File: config.mk
export PLATFORM = ihp-sg13g2
export DESIGN_NAME = unified_mem_arbiter_flat
export DESIGN_NICKNAME = d
export VERILOG_FILES = /design/src/rtl/unified_mem_arbiter_pkg.sv /design/src/rtl/unified_mem_arbiter_if.sv /design/src/rtl/unified_mem_arbiter_starve_counter.sv /design/src/rtl/unified_mem_arbiter.sv /design/src/flat_wrapper.sv
export SDC_FILE = /design/constraint.sdc
export NUM_CORES = 1
export LEC_CHECK = 0
export BUFFER_PORTS_ARGS = -buffer_cell sg13g2_buf_1
export CORE_ASPECT_RATIO = 1.4
export CORE_MARGIN = 18
export CORE_UTILIZATION = 25
export DETAILED_ROUTE_END_ITERATION = 8
export HOLD_SLACK_MARGIN = 0.1
export PLACE_DENSITY = 0.48
export SLEW_MARGIN = 20
export SYNTH_ARGS = -nofsm -noshare
export SYNTH_HDL_FRONTEND = slang
export SYNTH_SLANG_ARGS = --single-unit
File: constraint.sdc
create_clock -name clk_i -period 3.1 [get_ports clk_i]
set_input_delay 0.155 -clock clk_i [delete_from_list [all_inputs] [get_ports clk_i]]
set_output_delay 0.155 -clock clk_i [all_outputs]
set_load 0.02 [all_outputs]
File: src/rtl/unified_mem_arbiter_pkg.sv
// Shared widths, response-state encoding and the starvation-limit helper for the
// unified instruction/data memory arbiter.
package mem_arb_pkg;

    localparam int unsigned ADDR_W_DEFAULT = 6;
    localparam int unsigned DATA_W_DEFAULT = 32;
    localparam int unsigned STARVE_W       = 4;

    typedef enum logic [1:0] {
        RSP_NONE = 2'd0,
        RSP_IF   = 2'd1,
        RSP_D    = 2'd2
    } rsp_state_e;

    // Out-of-range limits are clamped into 1..15 so the counter can always reach its limit.
    function automatic logic [STARVE_W-1:0] starve_limit(int unsigned max_denials);
        if (max_denials < 1) begin
            return STARVE_W'(1);
        end else if (max_denials > 15) begin
            return STARVE_W'(15);
        end
        return STARVE_W'(max_denials);
    endfunction

endpackage

File: src/rtl/unified_mem_arbiter_if.sv
// Fetch port, load/store port and memory-side signals of the arbiter, bundled into
// one interface: slave is the arbiter's view, master is the surrounding core/memory.
interface unified_mem_arbiter_if #(
    parameter int unsigned ADDR_W = mem_arb_pkg::ADDR_W_DEFAULT,
    parameter int unsigned DATA_W = mem_arb_pkg::DATA_W_DEFAULT
);
    logic              if_req;
    logic [ADDR_W-1:0] if_addr;
    logic              if_gnt;
    logic              if_rvalid;
    logic [DATA_W-1:0] if_rdata;

    logic              d_req;
    logic              d_we;
    logic [ADDR_W-1:0] d_addr;
    logic [DATA_W-1:0] d_wdata;
    logic              d_gnt;
    logic              d_rvalid;
    logic [DATA_W-1:0] d_rdata;

    logic [ADDR_W-1:0] mem_addr;
    logic              mem_we;
    logic [DATA_W-1:0] mem_wdata;
    logic [DATA_W-1:0] mem_rdata;

    modport slave (
        input  if_req, if_addr, d_req, d_we, d_addr, d_wdata, mem_rdata,
        output if_gnt, if_rvalid, if_rdata, d_gnt, d_rvalid, d_rdata,
        output mem_addr, mem_we, mem_wdata
    );

    modport master (
        output if_req, if_addr, d_req, d_we, d_addr, d_wdata, mem_rdata,
        input  if_gnt, if_rvalid, if_rdata, d_gnt, d_rvalid, d_rdata,
        input  mem_addr, mem_we, mem_wdata
    );

endinterface

File: src/rtl/unified_mem_arbiter_starve_counter.sv
// Saturating, clearable denial counter; at_max_o flags that the fetch port is owed a grant.
module starve_counter
    import mem_arb_pkg::*;
(
    input  logic                clk_i,
    input  logic                rst_i,
    input  logic                inc_i,
    input  logic                clr_i,
    input  logic [STARVE_W-1:0] limit_i,
    output logic                at_max_o
);

    logic [STARVE_W-1:0] cnt_q, cnt_d;

    always_comb begin
        cnt_d = cnt_q;
        if (clr_i) begin
            cnt_d = '0;
        end else if (inc_i && (cnt_q < limit_i)) begin
            cnt_d = cnt_q + 1'b1;
        end
    end

    always_ff @(posedge clk_i or posedge rst_i) begin
        if (rst_i) begin
            cnt_q <= '0;
        end else begin
            cnt_q <= cnt_d;
        end
    end

    assign at_max_o = (cnt_q == limit_i);

endmodule

File: src/rtl/unified_mem_arbiter.sv
// Single-port memory arbiter: data accesses win unless fetch has been denied
// STARVE_MAX times in a row; read data returns one cycle after the grant.
module unified_mem_arbiter
    import mem_arb_pkg::*;
#(
    parameter int unsigned ADDR_W     = ADDR_W_DEFAULT,
    parameter int unsigned DATA_W     = DATA_W_DEFAULT,
    parameter int unsigned STARVE_MAX = 4
) (
    input  logic                        clk_i,
    input  logic                        rst_i,
    unified_mem_arbiter_if.slave        bus_io
);

    localparam logic [STARVE_W-1:0] Limit = starve_limit(STARVE_MAX);

    logic       if_gnt, d_gnt;
    logic       starve_at_max;
    rsp_state_e state_q, state_d;

    logic [DATA_W-1:0] rsp_q, rsp_d;
    logic [DATA_W-1:0] if_hold_q, if_hold_d;
    logic [DATA_W-1:0] d_hold_q, d_hold_d;

    // Grants are forced low during reset so nothing reaches the memory.
    always_comb begin
        if_gnt = 1'b0;
        d_gnt  = 1'b0;
        if (!rst_i) begin
            if (bus_io.d_req && !(bus_io.if_req && starve_at_max)) begin
                d_gnt = 1'b1;
            end else if (bus_io.if_req) begin
                if_gnt = 1'b1;
            end
        end
    end

    starve_counter u_starve (
        .clk_i    (clk_i),
        .rst_i    (rst_i),
        .inc_i    (bus_io.if_req & ~if_gnt),
        .clr_i    (if_gnt | ~bus_io.if_req),
        .limit_i  (Limit),
        .at_max_o (starve_at_max)
    );

    always_comb begin
        bus_io.mem_addr = '0;
        if (if_gnt) begin
            bus_io.mem_addr = bus_io.if_addr;
        end else if (d_gnt) begin
            bus_io.mem_addr = bus_io.d_addr;
        end
    end

    assign bus_io.mem_we    = d_gnt & bus_io.d_we;
    assign bus_io.mem_wdata = bus_io.d_wdata;
    assign bus_io.if_gnt    = if_gnt;
    assign bus_io.d_gnt     = d_gnt;

    always_comb begin
        state_d = RSP_NONE;
        rsp_d   = rsp_q;
        if (if_gnt) begin
            state_d = RSP_IF;
            rsp_d   = bus_io.mem_rdata;
        end else if (d_gnt) begin
            state_d = RSP_D;
            rsp_d   = bus_io.d_we ? '0 : bus_io.mem_rdata;
        end
    end

    // The non-owner keeps showing the last response it was given.
    always_comb begin
        if_hold_d = if_hold_q;
        d_hold_d  = d_hold_q;
        unique case (state_q)
            RSP_IF:  if_hold_d = rsp_q;
            RSP_D:   d_hold_d  = rsp_q;
            default: ;
        endcase
    end

    always_ff @(posedge clk_i or posedge rst_i) begin
        if (rst_i) begin
            state_q   <= RSP_NONE;
            rsp_q     <= '0;
            if_hold_q <= '0;
            d_hold_q  <= '0;
        end else begin
            state_q   <= state_d;
            rsp_q     <= rsp_d;
            if_hold_q <= if_hold_d;
            d_hold_q  <= d_hold_d;
        end
    end

    assign bus_io.if_rvalid = (state_q == RSP_IF);
    assign bus_io.d_rvalid  = (state_q == RSP_D);
    assign bus_io.if_rdata  = (state_q == RSP_IF) ? rsp_q : if_hold_q;
    assign bus_io.d_rdata   = (state_q == RSP_D) ? rsp_q : d_hold_q;

endmodule

File: src/flat_wrapper.sv
// flat-port wrapper written by rule: the top's interface ports become plain ports
module unified_mem_arbiter_flat import mem_arb_pkg::*;
#(
    parameter int unsigned ADDR_W     = ADDR_W_DEFAULT,
    parameter int unsigned DATA_W     = DATA_W_DEFAULT,
    parameter int unsigned STARVE_MAX = 4
)
  (clk_i, rst_i, bus_io_if_req, bus_io_if_addr, bus_io_d_req, bus_io_d_we, bus_io_d_addr, bus_io_d_wdata, bus_io_mem_rdata, bus_io_if_gnt, bus_io_if_rvalid, bus_io_if_rdata, bus_io_d_gnt, bus_io_d_rvalid, bus_io_d_rdata, bus_io_mem_addr, bus_io_mem_we, bus_io_mem_wdata);
  unified_mem_arbiter_if #(.ADDR_W(ADDR_W), .DATA_W(DATA_W)) bus_io_i ();
  input  logic clk_i;
  input  logic rst_i;
  input wire logic [$bits(bus_io_i.if_req)-1:0] bus_io_if_req;
  input wire logic [$bits(bus_io_i.if_addr)-1:0] bus_io_if_addr;
  input wire logic [$bits(bus_io_i.d_req)-1:0] bus_io_d_req;
  input wire logic [$bits(bus_io_i.d_we)-1:0] bus_io_d_we;
  input wire logic [$bits(bus_io_i.d_addr)-1:0] bus_io_d_addr;
  input wire logic [$bits(bus_io_i.d_wdata)-1:0] bus_io_d_wdata;
  input wire logic [$bits(bus_io_i.mem_rdata)-1:0] bus_io_mem_rdata;
  output wire logic [$bits(bus_io_i.if_gnt)-1:0] bus_io_if_gnt;
  output wire logic [$bits(bus_io_i.if_rvalid)-1:0] bus_io_if_rvalid;
  output wire logic [$bits(bus_io_i.if_rdata)-1:0] bus_io_if_rdata;
  output wire logic [$bits(bus_io_i.d_gnt)-1:0] bus_io_d_gnt;
  output wire logic [$bits(bus_io_i.d_rvalid)-1:0] bus_io_d_rvalid;
  output wire logic [$bits(bus_io_i.d_rdata)-1:0] bus_io_d_rdata;
  output wire logic [$bits(bus_io_i.mem_addr)-1:0] bus_io_mem_addr;
  output wire logic [$bits(bus_io_i.mem_we)-1:0] bus_io_mem_we;
  output wire logic [$bits(bus_io_i.mem_wdata)-1:0] bus_io_mem_wdata;
  assign bus_io_i.if_req = bus_io_if_req;
  assign bus_io_i.if_addr = bus_io_if_addr;
  assign bus_io_i.d_req = bus_io_d_req;
  assign bus_io_i.d_we = bus_io_d_we;
  assign bus_io_i.d_addr = bus_io_d_addr;
  assign bus_io_i.d_wdata = bus_io_d_wdata;
  assign bus_io_i.mem_rdata = bus_io_mem_rdata;
  assign bus_io_if_gnt = bus_io_i.if_gnt;
  assign bus_io_if_rvalid = bus_io_i.if_rvalid;
  assign bus_io_if_rdata = bus_io_i.if_rdata;
  assign bus_io_d_gnt = bus_io_i.d_gnt;
  assign bus_io_d_rvalid = bus_io_i.d_rvalid;
  assign bus_io_d_rdata = bus_io_i.d_rdata;
  assign bus_io_mem_addr = bus_io_i.mem_addr;
  assign bus_io_mem_we = bus_io_i.mem_we;
  assign bus_io_mem_wdata = bus_io_i.mem_wdata;
  unified_mem_arbiter #(.ADDR_W(ADDR_W), .DATA_W(DATA_W), .STARVE_MAX(STARVE_MAX)) u_core (.clk_i(clk_i), .rst_i(rst_i), .bus_io(bus_io_i));
endmodule
==> flow_summary.yaml <==
synthesis:
  synth.most_common_cell: "dfrbpq_1"
  synth_top_area_cell: "dfrbpq_1"
  synth-seq-area-share_pct: 57.02
  synth_area_leaders: "dfrbpq_1 57%, mux2_1 13%, nand4_1 9.4%, nand3_1 4.6%, buf_1 4.4%"
  yosysWarnings: 1
  syn_area_sq_um: 8764
  synth_common_cells: "102 x dfrbpq_1, 76 x nand4_1, 64 x mux2_1"
  postSynthCellCount: 441
  synth_flop_cell: "dfrbpq_1"
  synthesis.nets: 522
  ys_ff_latch: 102
  synth_top_area_share_pct: 57.02
  syn_area_per_cell_sq_um: 19.87
  synthDistinctLibCells: 25
clock_network:
  cts_buffers: 17
  numClockSinks: 102
  clockBufferDepth: 2
  cts_tree: "built"
  cts-root-buf: "buf_8"
  insertion_delay_ns: 0.30
  cts_max_level: 4
  cts.clk_slew.worst_paths_ns: 0.03
power_and_ir_drop:
  pwr-share-seq_pct: 54.9
  comb_power_share_pct: 15.5
  power_density_nw_per_um2: 365.6
  internal_power_mw: 3.146
  clkPwrFrac_pct: 29.6
  sw_frac_of_total_pct: 20.86
  p_leak_nw: 1549
  power.switching_mw: 0.8296
  vdd_drop_max_uv: 3787
finish:
  finalInstanceArea_sq_um: 10880
  nets: 690
  diodes: 0
  area_growth_pct: 24.12
  fillers: 2278
  drive_gt1_share_pct: 3.404
detailed_routing:
  routedWlPerCell_um: 34.27
  first_pass_iters: 4
  routed_via_density: 6.481
  drt_iter0_drc: 203
  ant_nets: 0
  routed_wl_um: 21150
  vias: 3999
  drc: 0
die:
  io_pins: 188
  rows: 58
  tap_cells: 0
  die-height_um: 257.5
  core_sq_um: 34620
  die_area_sq_um: 50020
  initial_utilization_pct: 25.31
  die_x_um: 194.2
hold_path:
  hold_path.class: "input port to flip-flop"
worst_setup_path:
  required_ns: 2.94
  crit_type: "input port to primary output"
  cp-end-kind: "primary output"
  cp_max_fo: 7
  worstSetupStartpointType: "input port"
  crit_arrival_ns: 1.71
place:
  gp_congestion: 0.5233
  hpwl_um: 16950
  placed_cell_area_sq_um: 9535
  io_buffers: 123
  preCtsSetupSlack_ns: 1.621
grt:
  gr-total-overflow: 0
  antenna_found_initial: 0
  grt_use_total_pct: 5.820
  grt_max_degree: 17
  grt_pass1_vias: 4531
  grt_pass1_wl_um: 32600
timing:
  maxSlewViolCount: 0
  holdWs_ns: 0.1882
  fin_ws_ns: 1.239
  clock.fmax_mhz: 537.2
  worst_pin_slew_ns: 0.3286
  hold_viol_final: 0
  post-route-period-util_pct: 60.04
  setup_tns_ns: 0
  fin_crit_ns: 1.861
  fin_worst_skew_ns: 0.005591
  setup_viol: 0
  slew_headroom_pct: 86.90
  rsz0062_at_grt: "no"
  fanout_violations: 1
outcome:
  violations: "max-fanout violations"
  status: "finished with violations"
flow_run:
  maxCapViolations: 0
## flip-flops by register name (all words and copies together) (netlist names)
name,flops
u_core.d_hold_q,32
u_core.if_hold_q,32
u_core.rsp_q,32
u_core.state_q,2
u_core.u_starve.cnt_q,4
## metal layers
| layer | GRT usage [%] | vias up | wire (um) |
|---|---|---|---|
| Metal3 | 8.882 | 78 | 9035 |
| Metal2 | 14.68 | 1906 | 11680 |
| Metal4 | 0.2881 | 0 | 427 |
| Metal1 | - | 2015 | - |
| Metal5 | 0 | - | 0 |
## per-stage QoR
step / total power [mW] / instances / util [%]
after floorplan: 2.595 / 441 / -
after global placement: 2.790 / 557 / 27.54
after detailed placement: 2.806 / 557 / 27.54
after CTS: 4.027 / 616 / 31.37
after global routing: 4.143 / 617 / 31.42
final: 3.977 / 617 / 31.42
## cell families after synthesis
kind of cell / share of synthesized area (%)
AOI/OAI and AO/OA: 5.072
xor gates and xnor gates: 0.1656
buffers and inverters: 7.371
DFF: 57.02
muxes: 13.25
and+or+nand+nor: 17.12
## critical path, cell delays in order
cell	delay (ns)
dlygate4sd3_1	0.35
buf_1	0.09
buf_1	0.16
buf_1	0.17
nor2b_1	0.33
nand3_1	0.17
nand4_1	0.13
buf_1	0.15
## worst paths after layout
check	cells past startpoint	from	slack (ns)	end
min in group asynchronous	3	rst_i	0.32	u_core.u_starve.cnt_q[1]$_DFFE_PP0P_
worst min-delay path	4	bus_io_if_req	0.19	u_core.u_starve.cnt_q[3]$_DFFE_PP0P_
max in group asynchronous	7	rst_i	1.94	u_core.if_hold_q[31]$_DFF_PP0_
worst min register to register	2	u_core.u_starve.cnt_q[3]$_DFFE_PP0P_	0.31	u_core.u_starve.cnt_q[3]$_DFFE_PP0P_
worst max-delay path	8	bus_io_d_req	1.24	bus_io_mem_addr[2]
worst max register to register	6	u_core.u_starve.cnt_q[2]$_DFFE_PP0P_	1.67	u_core.rsp_q[12]$_DFFE_PP0P_
## placed cells by master (no fill, tap or decap), drive strengths merged, types with 3 or more instances in the layout
cell and count:
nand3 44, o21ai 33, dfrbpq 102, mux2 64, nand4 76, nand2b 3
a21oi 5, buf 208, a21o 7, inv 15, nor2 4, nand2 5
dlygate4sd3 33, nand3b 6, nor2b 6
## layout make-up
type | instances | area [sq um] | area share (%)
flip-flops and latches | 102 | 4997 | 45.94
multi-input cells | 259 | 3121 | 28.69
repair buffers | 224 | 1929 | 17.73
clock buffers | 17 | 749.3 | 6.889
clock inverters | 10 | 54.43 | 0.5004
inverters | 5 | 27.22 | 0.2502
## power by group through the flow
| stage | clock (mW) | sequential (mW) | combinational (mW) |
|---|---|---|---|
| 2_1_floorplan | 0 | 2.18 | 0.412 |
| 3_5_place_dp | 0 | 2.20 | 0.601 |
| 3_3_place_gp | 0 | 2.20 | 0.592 |
| 4_1_cts | 1.21 | 2.19 | 0.632 |
| 6_report | 1.18 | 2.18 | 0.617 |
| 5_1_grt | 1.26 | 2.20 | 0.681 |
## timing repair
action	CTS	global route
hold buffers	32	1
gates resized for setup	0	0
setup buffers	0	0
endpoints found under the hold margin	32	1
Power figures use the tool's default switching activity.
